File: src/rtl/pip_stage_hs.sv
// -----------------------------------------------------------------------------
// pip_stage_hs -- handshaked pipeline stage register
//
// Sits between two core stages (IF/ID, ID/EX, EX/MEM, MEM/WB) and carries an
// opaque payload plus a control bundle under a valid/ready handshake.
//
//   SKID = 1 : two-entry skid buffer, in_ready comes straight from a flop so
//              no combinational path runs from out_ready back to in_ready.
//   SKID = 0 : single register, in_ready = !out_valid || out_ready.
//
// A synchronous flush squashes every held entry and wins over a same-cycle
// accept. out_ctrl is forced to zero whenever out_valid is low so a bubble
// can never assert a downstream write enable. A saturating counter records
// cycles in which the stage holds a valid entry that downstream refuses.
//
// Ports
//   i_clk        rising-edge clock
//   i_rst_n      asynchronous active-low reset
//   i_flush      synchronous squash of all held entries
//   i_in_valid   upstream entry valid
//   o_in_ready   stage can accept this cycle
//   i_in_data    upstream payload            [DATA_W]
//   i_in_ctrl    upstream control bundle     [CTRL_W]
//   o_out_valid  downstream entry valid
//   i_out_ready  downstream accepts
//   o_out_data   held payload                [DATA_W]
//   o_out_ctrl   held control, 0 on a bubble [CTRL_W]
//   o_stall_cnt  saturating stall-cycle count [CNT_W]
// -----------------------------------------------------------------------------
module pip_stage_hs #(
    parameter int DATA_W = 96,
    parameter int CTRL_W = 24,
    parameter int SKID   = 1,
    parameter int CNT_W  = 16
) (
    input  logic              i_clk,
    input  logic              i_rst_n,
    input  logic              i_flush,
    input  logic              i_in_valid,
    output logic              o_in_ready,
    input  logic [DATA_W-1:0] i_in_data,
    input  logic [CTRL_W-1:0] i_in_ctrl,
    output logic              o_out_valid,
    input  logic              i_out_ready,
    output logic [DATA_W-1:0] o_out_data,
    output logic [CTRL_W-1:0] o_out_ctrl,
    output logic [CNT_W-1:0]  o_stall_cnt
);

    // State encoding is {main_v, skid_v}; 2'b01 is unreachable.
    typedef enum logic [1:0] {
        ST_EMPTY = 2'b00,
        ST_ONE   = 2'b10,
        ST_FULL  = 2'b11
    } state_t;

    state_t              r_state;
    state_t              w_state_nxt;

    logic [DATA_W-1:0]   r_main_data;
    logic [CTRL_W-1:0]   r_main_ctrl;
    logic [DATA_W-1:0]   r_skid_data;
    logic [CTRL_W-1:0]   r_skid_ctrl;
    logic [CNT_W-1:0]    r_stall_cnt;

    logic                w_main_v;
    logic                w_skid_v;
    logic                w_accept;
    logic                w_consume;
    logic                w_load_main_in;
    logic                w_load_main_skid;
    logic                w_load_skid_in;
    logic                w_stall;
    logic                w_cnt_sat;

    assign w_main_v  = r_state[1];
    assign w_skid_v  = r_state[0];
    assign w_accept  = i_in_valid & o_in_ready;
    assign w_consume = w_main_v & i_out_ready;

    generate
        if (SKID != 0) begin : g_skid
            logic r_in_ready;

            // Ready flop tracks the next skid occupancy so it is free of out_ready.
            always_ff @(posedge i_clk or negedge i_rst_n) begin
                if (!i_rst_n) begin
                    r_in_ready <= 1'b1;
                end else begin
                    r_in_ready <= ~w_state_nxt[0];
                end
            end

            assign o_in_ready = r_in_ready;
        end else begin : g_noskid
            // A same-cycle consume frees the single slot for the incoming entry.
            assign o_in_ready = ~w_main_v | i_out_ready;
        end
    endgenerate

    // Occupancy state register.
    always_ff @(posedge i_clk or negedge i_rst_n) begin
        if (!i_rst_n) begin
            r_state <= ST_EMPTY;
        end else begin
            r_state <= w_state_nxt;
        end
    end

    // Next-state and load selection; flush overrides any accept or consume.
    always_comb begin
        w_state_nxt      = r_state;
        w_load_main_in   = 1'b0;
        w_load_main_skid = 1'b0;
        w_load_skid_in   = 1'b0;
        if (i_flush) begin
            w_state_nxt = ST_EMPTY;
        end else begin
            case (r_state)
                ST_EMPTY: begin
                    if (w_accept) begin
                        w_state_nxt    = ST_ONE;
                        w_load_main_in = 1'b1;
                    end else begin
                        w_state_nxt = ST_EMPTY;
                    end
                end
                ST_ONE: begin
                    if (w_accept && w_consume) begin
                        w_state_nxt    = ST_ONE;
                        w_load_main_in = 1'b1;
                    end else if (w_accept) begin
                        w_state_nxt    = ST_FULL;
                        w_load_skid_in = 1'b1;
                    end else if (w_consume) begin
                        w_state_nxt = ST_EMPTY;
                    end else begin
                        w_state_nxt = ST_ONE;
                    end
                end
                ST_FULL: begin
                    // in_ready is low here, so only a consume can move us.
                    if (w_consume) begin
                        w_state_nxt      = ST_ONE;
                        w_load_main_skid = 1'b1;
                    end else begin
                        w_state_nxt = ST_FULL;
                    end
                end
                default: begin
                    w_state_nxt = ST_EMPTY;
                end
            endcase
        end
    end

    // Main (output-facing) payload and control register.
    always_ff @(posedge i_clk or negedge i_rst_n) begin
        if (!i_rst_n) begin
            r_main_data <= {DATA_W{1'b0}};
            r_main_ctrl <= {CTRL_W{1'b0}};
        end else if (w_load_main_skid) begin
            r_main_data <= r_skid_data;
            r_main_ctrl <= r_skid_ctrl;
        end else if (w_load_main_in) begin
            r_main_data <= i_in_data;
            r_main_ctrl <= i_in_ctrl;
        end
    end

    // Skid register catches the entry accepted while the output is stalled.
    always_ff @(posedge i_clk or negedge i_rst_n) begin
        if (!i_rst_n) begin
            r_skid_data <= {DATA_W{1'b0}};
            r_skid_ctrl <= {CTRL_W{1'b0}};
        end else if (w_load_skid_in) begin
            r_skid_data <= i_in_data;
            r_skid_ctrl <= i_in_ctrl;
        end
    end

    assign w_stall   = w_main_v & ~i_out_ready;
    assign w_cnt_sat = (r_stall_cnt == {CNT_W{1'b1}});

    // Saturating stall counter; only reset clears it, flush does not.
    always_ff @(posedge i_clk or negedge i_rst_n) begin
        if (!i_rst_n) begin
            r_stall_cnt <= {CNT_W{1'b0}};
        end else if (w_stall && !w_cnt_sat) begin
            r_stall_cnt <= r_stall_cnt + {{(CNT_W-1){1'b0}}, 1'b1};
        end
    end

    assign o_out_valid = w_main_v;
    assign o_out_data  = r_main_data;
    // Bubble gating: a squashed or empty slot presents all-zero control.
    assign o_out_ctrl  = r_main_ctrl & {CTRL_W{w_main_v}};
    assign o_stall_cnt = r_stall_cnt;

    pip_stage_hs_chk #(
        .DATA_W (DATA_W),
        .CTRL_W (CTRL_W),
        .CNT_W  (CNT_W)
    ) u_chk (
        .i_clk       (i_clk),
        .i_rst_n     (i_rst_n),
        .i_flush     (i_flush),
        .i_main_v    (w_main_v),
        .i_skid_v    (w_skid_v),
        .i_in_ready  (o_in_ready),
        .i_out_ready (i_out_ready),
        .i_out_data  (o_out_data),
        .i_out_ctrl  (o_out_ctrl),
        .i_stall_cnt (o_stall_cnt)
    );

endmodule

// -----------------------------------------------------------------------------
// pip_stage_hs_chk -- property checker for pip_stage_hs
//
// Observes the stage's occupancy bits and outputs and flags violations of
// the handshake invariants. It drives nothing.
//
// Ports: clock/reset/flush, occupancy bits, ready signals and the outputs.
// -----------------------------------------------------------------------------
module pip_stage_hs_chk #(
    parameter int DATA_W = 96,
    parameter int CTRL_W = 24,
    parameter int CNT_W  = 16
) (
    input  logic              i_clk,
    input  logic              i_rst_n,
    input  logic              i_flush,
    input  logic              i_main_v,
    input  logic              i_skid_v,
    input  logic              i_in_ready,
    input  logic              i_out_ready,
    input  logic [DATA_W-1:0] i_out_data,
    input  logic [CTRL_W-1:0] i_out_ctrl,
    input  logic [CNT_W-1:0]  i_stall_cnt
);

    // The skid slot is only ever occupied behind an occupied main slot.
    a_skid_behind_main: assert property (@(posedge i_clk) disable iff (!i_rst_n)
        i_skid_v |-> i_main_v);

    // A full stage never advertises space.
    a_full_not_ready: assert property (@(posedge i_clk) disable iff (!i_rst_n)
        i_skid_v |-> !i_in_ready);

    // A bubble never carries control bits.
    a_bubble_ctrl_zero: assert property (@(posedge i_clk) disable iff (!i_rst_n)
        !i_main_v |-> (i_out_ctrl == {CTRL_W{1'b0}}));

    // A stalled entry stays put until consumed or flushed.
    a_hold_stable: assert property (@(posedge i_clk) disable iff (!i_rst_n)
        (i_main_v && !i_out_ready && !i_flush) |=>
            (i_main_v && $stable(i_out_data) && $stable(i_out_ctrl)));

    // Once saturated, the stall counter stays saturated.
    a_cnt_saturates: assert property (@(posedge i_clk) disable iff (!i_rst_n)
        (i_stall_cnt == {CNT_W{1'b1}}) |=> (i_stall_cnt == {CNT_W{1'b1}}));

endmodule
File: config.mk
export PLATFORM = ihp-sg13g2
export DESIGN_NAME = pip_stage_hs
export DESIGN_NICKNAME = d
export VERILOG_FILES = /design/src/rtl/pip_stage_hs.sv
export SDC_FILE = /design/constraint.sdc
export NUM_CORES = 1
export LEC_CHECK = 0
export BUFFER_PORTS_ARGS = -buffer_cell sg13g2_buf_2
export CAP_MARGIN = 5
export CORE_MARGIN = 20
export CORE_UTILIZATION = 30
export CTS_BUF_LIST = sg13g2_buf_8
export CTS_CLUSTER_DIAMETER = 80
export CTS_CLUSTER_SIZE = 6
export DETAILED_ROUTE_END_ITERATION = 7
export PLACE_DENSITY_LB_ADDON = 0.12
export SLEW_MARGIN = 20
export SYNTH_ARGS = -nofsm -noshare
export SYNTH_HDL_FRONTEND = slang
export SYNTH_SLANG_ARGS = --single-unit
File: constraint.sdc
create_clock -name i_clk -period 3.2 [get_ports i_clk]
set_input_delay 0.32 -clock i_clk [delete_from_list [all_inputs] [get_ports i_clk]]
set_output_delay 0.32 -clock i_clk [all_outputs]
set_load 0.005 [all_outputs]
Yosys cells after proc, flatten, opt, wreduce, memory -nomap -nowiden:

Index checks and enable logic that the tools add are counted.

* $add $sub $neg: 1
* multipliers: 0
* div/mod/pow operators: 0
* $lt $le $gt $ge: 0
* equality and inequality tests: 3
* shift-type cells: 0
* multiplexer cells: 21
* bitwise logic cells: 6
* reduce and logical (&&, ||, !) cells: 5

Operators with widths (count)
* $mux 96: 2
* $mux 24: 2
* $and 24x24->24: 1
* $add 16x1->16 const B: 1
* $eq 16x16->1 const B: 1
* $mux 1: 10
* $mux 2: 5
* $pmux 2 s3: 1
* $eq 2x2->1 const B: 2
* $and 1x1->1: 3
* $logic_and 1x1->1: 2
* $logic_not 2->1: 1
* $not 1->1: 2
* $pmux 1 s2: 1
* $reduce_bool 2->1: 1
* $logic_not 1->1: 1

* flip-flop bits (word level): 259
* latch bits: 0
* memory bits (writable): 0
* ROM bits: 0
* input bits: 125
* logic and storage cells: 43
* memories: 0

Logic depth before layout (Yosys ltp):

Gate-level depths: netlist of the first run.

* word-level depth: 7
* depth in mapped cells: 8

Worst setup path before layout of the first run:

Ideal clock, no wire load.

* path kind: input -> register
* from: input port i_out_ready
* to: register r_stall_cnt[14], in the netlist o_stall_cnt[14]
* library setup time: 0.118 ns
* arrival time: 1.125 ns
* setup slack: 1.957 ns
* stages: 5
* cells stage by stage: nand2b_1 -> buf_2 -> nor4_2 -> nand4_1 -> mux2_1

* word-level cells in the longest chain between the ends: 3

RTL lines
* start: declaration: RTL line 44 `input logic i_out_ready,`
* $not 1->1: RTL line 182 `assign w_stall = w_main_v & ~i_out_ready;`
* $and 1x1->1: RTL line 182
* $logic_and 1x1->1: RTL line 189 `end else if (w_stall && !w_cnt_sat) begin`
* end signal: assignment: RTL line 188 `r_stall_cnt <= {CNT_W{1'b0}};`
* end signal: assignment: RTL line 190 `r_stall_cnt <= r_stall_cnt + {{(CNT_W-1){1'b0}}, 1'b1};`
* end: declaration: RTL line 64 `logic [CNT_W-1:0] r_stall_cnt;`

No other way between the ends.
A chain may end at the register's enable or synchronous reset.

Final worst setup path of the first run:

* from: register r_state[1]
* to: register r_skid_data[22]

* word-level cells in the longest chain between the ends: 5

RTL lines
* start: declaration: RTL line 57 `state_t r_state;`
* start signal: assignment: RTL line 106 `r_state <= w_state_nxt;`
* $and 1x1->1: RTL line 79 `assign w_consume = w_main_v & i_out_ready;`
* $logic_and 1x1->1: RTL line 129 `if (w_accept && w_consume) begin`
* $mux 1: RTL line 129
* $mux 1 *: RTL line 119 `case (r_state)`
* $mux 1 *: RTL line 116 `if (i_flush) begin`
* end signal: assignment: RTL line 174 `r_skid_data <= {DATA_W{1'b0}};`
* end signal: assignment: RTL line 177 `r_skid_data <= i_in_data;`
* end: declaration: RTL line 62 `logic [DATA_W-1:0] r_skid_data;`

Every way passes the cells marked *; elsewhere a longest branch is shown, timed or not.

==> impl_metrics.csv, run 1 <==
group,metric,value,unit
yosys,syn_nets,879,
pwr,swShare,17.00,%
clock_tree,cts_inserted_buffers,54,
detailed_routing,drtAntennaViolNets,0,
clock_tree,root_buffer,"buf_8",
pwr,leakage,2820,nW
die,die-area,91020,um2
place,post-dp-hpwl,34.10,mm
pwr,vdd_drop_max,2895,uV
timing,finalSetupTns,0,ps
detailed_routing,dr_total_vias,6806,
timing,clock_skew,7.829,ps
worst_setup_path,cp_slowest_stage_delay,250,ps
timing,max_freq,569.4,MHz
die,start_util,30.61,%
flow_run,cap_violations,0,
global_route,first_global_vias,7985,
yosys,ys_warn_count,1,
yosys,ys_top_cells_by_area,"dfrbpq_1 (62%), mux2_1 (32%), buf_2 (1.5%)",
detailed_routing,drc,0,
yosys,ys_seq_area_share,61.76,%
global_route,antenna_found_initial,0,
cells_and_area,fin_nets,1264,
worst_setup_path,rrSetupSlack,1440,ps
clock_tree,cts_buffer_depth,3,
clock_tree,clk_pin_slew,30,ps
worst_setup_path,cp_top_family,"buffers and inverters",
worst_setup_path,critPathCaptureType,"flop",
timing,setup_violations,0,
yosys,syn_area_per_cell,27.25,um2
global_route,grt_max_degree,9,
detailed_routing,totalWireLength,43.53,mm
cells_and_area,diodes,0,
global_route,grt.overflow.total,0,
worst_setup_path,required,3380,ps
pwr,seqPwrFrac,63.8,%
die,die_w,301.7,um
die,core_area,67120,um2
clock_tree,postCtsHoldBufs,0,
cells_and_area,fillers,4108,
run_status,status,"finished, final reports clean",
yosys,postSynthCellCount,754,
timing,hold_violations,0,
clock_tree,post_cts_resized,0,
detailed_routing,wl_per_cell,38.05,um
cells_and_area,fin_util,36.88,%
worst_setup_path,cp_max_fo,8,
timing,tightest_slew,586.7,ps
yosys,ys_types,25,
timing,fin_crit,1756,ps
pwr,p_comb_share,10.5,%
timing,period_share,54.88,%
die,die_y,301.7,um
detailed_routing,dr_wl_metal3,21.76,mm
die,taps,0,
detailed_routing,wl_metal2,21.71,mm
worst_setup_path,crit_buf_inv,4,
global_route,track_usage,6.192,%
worst_setup_path,cp_slowest_cell,"buf_1",
pwr,clkPwrFrac,25.7,%
pwr,p_sw,1.470,mW
clock_tree,cts_tree,"built",
worst_setup_path,path_class,"flop to flop",
die,io_pins,263,
die,rows,68,
timing,report.final.slew_viol_count,0,
place,dpl_cell_area,23370,um2
yosys,synth_top_area_share,61.76,%
cells_and_area,area_growth,20.47,%
place,io_buffers,262,
yosys,synth.ff_latch_count,259,
place,gp_congestion,0.5525,
clock_tree,cts_setup_buffers,0,
cells_and_area,drive_gt1_share,29.37,%
timing,grt_setup_unrepaired,"no",
timing,drv_fanout,0,
clock_tree,cts_max_level,3,
min_path,worstHoldPathType,"primary input to flop",
worst_setup_path,crit_arrival,1930,ps
clock_tree,cts.sinks,259,
pwr,p_per_area,349.3,nW/um2
detailed_routing,dr_wl_metal4,62,um
global_route,grt_pass1_wl,63.14,mm
yosys,synth_area,20540,um2
detailed_routing,firstDrtPassIters,4,
pwr,p_int,7.172,mW
detailed_routing,viasPerCell,5.949,
timing,relSlewSlack,76.60,%
detailed_routing,initialDrtViolationCount,185,
clock_tree,insertion_delay,290,ps
yosys,synth_top_cell_by_area,"dfrbpq_1",
worst_setup_path,worstPathCellList,"nand2b_1 -> nor3_1 -> buf_2 -> buf_1 -> buf_2 -> buf_1 -> mux2_1",
worst_setup_path,cp-start-kind,"flop",
cells_and_area,fin_area,24750,um2
[worst paths after layout]
| path | cells after the start | end | start |
|---|---|---|---|
| worst max-delay path | 7 | r_skid_data[22] | r_state[1] |
| worst min-delay path | 2 | r_state[1] | i_flush |
| worst max register to register | 7 | r_skid_data[22] | r_state[1] |
| worst min register to register | 1 | o_stall_cnt[3] | o_stall_cnt[3] |
| max in group asynchronous | 5 | o_out_data[67] | i_rst_n |
| min in group asynchronous | 2 | r_skid_data[11] | i_rst_n |
[logic make-up after synthesis]
kind of cell / count (synthesis) / share of synthesized area (%)
and+or+nand+nor: 63 / 3.091
DFF: 259 / 61.76
buffers and inverters: 54 / 2.190
xor gates and xnor gates: 12 / 0.8478
AOI/OAI and AO/OA: 5 / 0.2294
muxes: 361 / 31.88
[cell type report]
class	instances	area (um2)	share of cell area, %
flip-flops and latches	259	12690	51.26
multi-input cells	441	7406	29.92
repair buffers	376	3239	13.09
clock buffers	57	1344	5.432
inverters	7	38.10	0.1539
clock inverters	4	34.47	0.1393
[power groups by stage]
stage / registers [mW] / logic, mW / clock network, mW
global route: 5.58 / 0.996 / 2.39
detailed placement: 5.55 / 0.929 / 0
floorplan: 5.48 / 0.485 / 0
finish: 5.52 / 0.905 / 2.22
CTS: 5.53 / 0.928 / 2.26
global placement: 5.56 / 0.922 / 0
[cells in the mapped netlist, drive strengths merged]
master / instances
a21oi: 2
dfrbpq: 259
nor4: 3
nand3: 4
nand4: 8
a22oi: 1
nand3b: 1
inv: 7
xor2: 6
nor2b: 3
or3: 2
buf: 47
and3: 2
nor2: 4
xnor2: 6
nand2: 4
and4: 1
nand2b: 2
nor3: 5
mux2: 361
and2: 24
o21ai: 2
[metal layers]
layer	vias up	part of all wire, %	global-route usage, %
Metal5	-	0	0
Metal4	0	0.14	0
Metal3	16	50	11.27
Metal2	3101	50	13.69
Metal1	3689	-	-
[worst reg2reg max path, stage by stage, from the launching register on]
cell,delay [ps]
dfrbpq_1,230
nand2b_1,220
nor3_1,180
buf_2,160
buf_1,180
buf_2,200
buf_1,250
mux2_1,210
[cells in the final DEF (no fill, tap or decap), drive strengths merged, types with 3 or more instances in the layout]
cell type,n
inv,11
nor2,4
xor2,6
xnor2,6
nand2,4
nor3,5
nor2b,3
dfrbpq,259
nand3,4
mux2,361
nor4,3
buf,433
and2,24
nand4,8
[flip-flops by register name, summed over array words and instances (netlist names)]
name,flops
o_out_data,96
r_skid_data,96
r_main_ctrl,24
r_skid_ctrl,24
o_stall_cnt,16
r_state,2
o_in_ready,1
[metrics by stage]
stage	hold slack, ps	setup WS (ps)	instances	total power [mW]
finish	190.0	1444	1144	8.645
CTS	153.9	1315	1144	8.719
floorplan	273.8	1957	754	5.968
global route	146.4	1198	1144	8.967
global placement	283.2	1160	1083	6.484
detailed placement	283.3	1100	1083	6.481
No activity file was read; power rests on OpenSTA's default activity.
==> run 2, diff against run 1 <==
ABC_AREA = 1   (was unset)
clock period = 1.48 ns   (was 3.2 ns; I/O delays follow)
==> run 2 against run 1 <==
Area after synthesis grew 2.9%. Global-route usage grew 0.60 points. Critical path depth grew 6. Count of clock-buffer cells in the layout is the same. Via count grew 47%. Cell count grew 60%. Die area grew 2.5%. First-iteration DRC count grew 88%. Critical endpoint is now o_stall_cnt[0]. Highest routed layer unchanged.
==> impl_metrics.csv, run 2 <==
group,metric,value,unit
run_status,status,"finished, final reports clean",
detailed_routing,firstDrtPassIters,4,
cells_and_area,diodes,0,
min_path,hp-start,"i_in_data[77]",
yosys,ys_types,21,
worst_setup_path,crit_buf_inv,3,
yosys,synth_top_area_share,60.04,%
worst_setup_path,cp_top_family,"simple AND/OR/NAND/NOR gates",
worst_setup_path,cp_max_fo,4,
pwr,p_per_area,692.5,nW/um2
global_route,track_usage,6.789,%
worst_setup_path,path_class,"flop to flop",
die,core_area,69110,um2
die,die_y,305.4,um
pwr,leakage,2792,nW
cells_and_area,fillers,4474,
worst_setup_path,required,1660,ps
yosys,ys_seq_area_share,60.04,%
yosys,synth_most_common_cell,"o21ai_1",
die,die-area,93280,um2
place,post-dp-hpwl,38.48,mm
timing,relSlewSlack,90.39,%
worst_setup_path,critPathCaptureType,"flop",
flow_run,cap_violations,0,
cells_and_area,drive_gt1_share,22.54,%
cells_and_area,fin_util,38.40,%
global_route,first_global_vias,10850,
timing,setup_violations,0,
global_route,grt.overflow.total,0,
detailed_routing,drtAntennaViolNets,0,
timing,period_share,98.85,%
clock_tree,cts_max_level,3,
timing,clock_skew,10.54,ps
timing,drv_fanout,0,
cells_and_area,mostFrequentLayoutCells,"o21ai_1 (347), buf_2 (305), dfrbpq_1 (255)",
global_route,grt_max_degree,9,
yosys,ys.flop_type,"dfrbpq_1",
die,die_w,305.4,um
pwr,vdd_drop_max,12200,uV
place,gp_congestion,0.5370,
detailed_routing,drc,0,
timing,grt_setup_unrepaired,"yes",
worst_setup_path,crit_arrival,1640,ps
yosys,synth_top_cell_by_area,"dfrbpq_1",
cells_and_area,area_growth,25.57,%
cells_and_area,final_common_cell,"o21ai_1",
place,io_buffers,262,
worst_setup_path,r2r-start,"o_stall_cnt[1]",
detailed_routing,initialDrtViolationCount,348,
yosys,synth.ff_latch_count,259,
worst_setup_path,worstPathCellList,"nand2_2 -> nor3_2 -> nand4_1 -> buf_2 -> nor3_2 -> nand4_1 -> nor3_2 -> nand3_1 -> buf_4 -> nand2_2 -> buf_2 -> nand2_1 -> nand2_1",
worst_setup_path,cp_slowest_stage_delay,190,ps
clock_tree,insertion_delay,300,ps
clock_tree,cts_inserted_buffers,53,
clock_tree,cts.sinks,259,
yosys,synth_area,21130,um2
yosys,postSynthCellCount,1345,
clock_tree,root_buffer,"buf_8",
clock_tree,cts_tree,"built",
die,io_pins,263,
detailed_routing,dr_total_vias,9999,
worst_setup_path,crit_start,"o_stall_cnt[1]",
timing,tightest_slew,240.9,ps
timing,max_freq,683.5,MHz
pwr,total_power,18.38,mW
worst_setup_path,crit_top_cell,"nor3_2",
detailed_routing,wl_per_cell,26.89,um
min_path,worstHoldPathType,"primary input to flop",
timing,report.final.slew_viol_count,0,
worst_setup_path,cp_slowest_cell,"dfrbpq_2",
timing,hold_violations,0,
detailed_routing,totalWireLength,49.15,mm
die,taps,0,
yosys,ys_warn_count,1,
timing,fin_crit,1463,ps
die,start_util,30.58,%
clock_tree,cts_buffer_depth,3,
yosys,syn_nets,1470,
cells_and_area,fin_nets,1945,
detailed_routing,viasPerCell,5.470,
clock_tree,clk_pin_slew,30,ps
global_route,grt_pass1_wl,74.07,mm
die,rows,69,
yosys,synth_commonest_cells,"o21ai_1 (347), dfrbpq_1 (259), inv_1 (248)",
yosys,syn_area_per_cell,15.71,um2
worst_setup_path,cp-start-kind,"flop",
yosys,ys_top_cells_by_area,"dfrbpq_1 (60%), o21ai_1 (15%), inv_1 (6.4%)",
global_route,antenna_found_initial,0,
run 2: power by group:
part           switching, mW  internal [mW]
Combinational           1.03          0.940
Sequential             0.432           11.2
Clock                   1.96           2.84
run 2: path summary, 6_finish.rpt:
check | to | slack, ps | depth (start not counted)
max | o_stall_cnt[0] | 20 | 13
min | r_skid_data[77] | 40 | 3
max reg2reg | o_stall_cnt[0] | 20 | 13
min reg2reg | r_skid_data[9] | 290 | 2
max in group asynchronous | r_skid_data[39] | 810 | 4
min in group asynchronous | r_skid_data[74] | 100 | 1
run 2: per-stage QoR:
stage	cells	worst slack, ps	TNS (ps)	instance area [um2]	hold slack [ps]
2_1_floorplan	1345	-5.402	-25.09	21140	203.9
3_3_place_gp	1735	36.79	0	24730	278.7
3_5_place_dp	1735	-53.91	-323.0	24730	282.5
4_1_cts	1813	-17.74	-114.4	26310	0.7954
5_1_grt	1828	-110.4	-1328	26540	0.7098
6_report	1828	17.03	0	26540	43.28
run 2: worst min-delay path, stage by stage:
cell     delay [ps]
buf_2            60
nor2_1           40
a21oi_1          40
run 2: what timing repair did:
item	4_1_cts	5_1_grt
pin swaps	1	3
gates resized for setup	5	9
setup buffers	6	5
endpoints found under the hold margin	9	10
endpoints found under the setup margin	20	19
hold buffers	9	10
run 2: final cells by class:
| type | instances | area (um2) | share of cell area, % |
|---|---|---|---|
| Inverter | 248 | 1357 | 5.114 |
| Multi-Input combinational cell | 750 | 6430 | 24.23 |
| Sequential cell | 259 | 12700 | 47.84 |
| Clock inverter | 6 | 34.47 | 0.1299 |
| Timing Repair Buffer | 508 | 4676 | 17.62 |
| Clock buffer | 57 | 1344 | 5.066 |
run 2: layer usage:
metal	GRT usage, %	part of all wire [%]	routed length, um
Metal2	15.02	50	24660
Metal3	12.28	49	24140
Metal4	0.07763	0.71	351
Metal5	0	0	0
run 2: cell families (layout without fill, tap and decap cells):
logic type | after synthesis | after routing | share of synthesized area [%]
AOI/OAI and AO/OA | 450 | 450 | 19.32
DFF | 259 | 259 | 60.04
and+or+nand+nor | 296 | 296 | 10.77
buffers and inverters | 336 | 819 | 9.607
xor gates and xnor gates | 4 | 4 | 0.2747
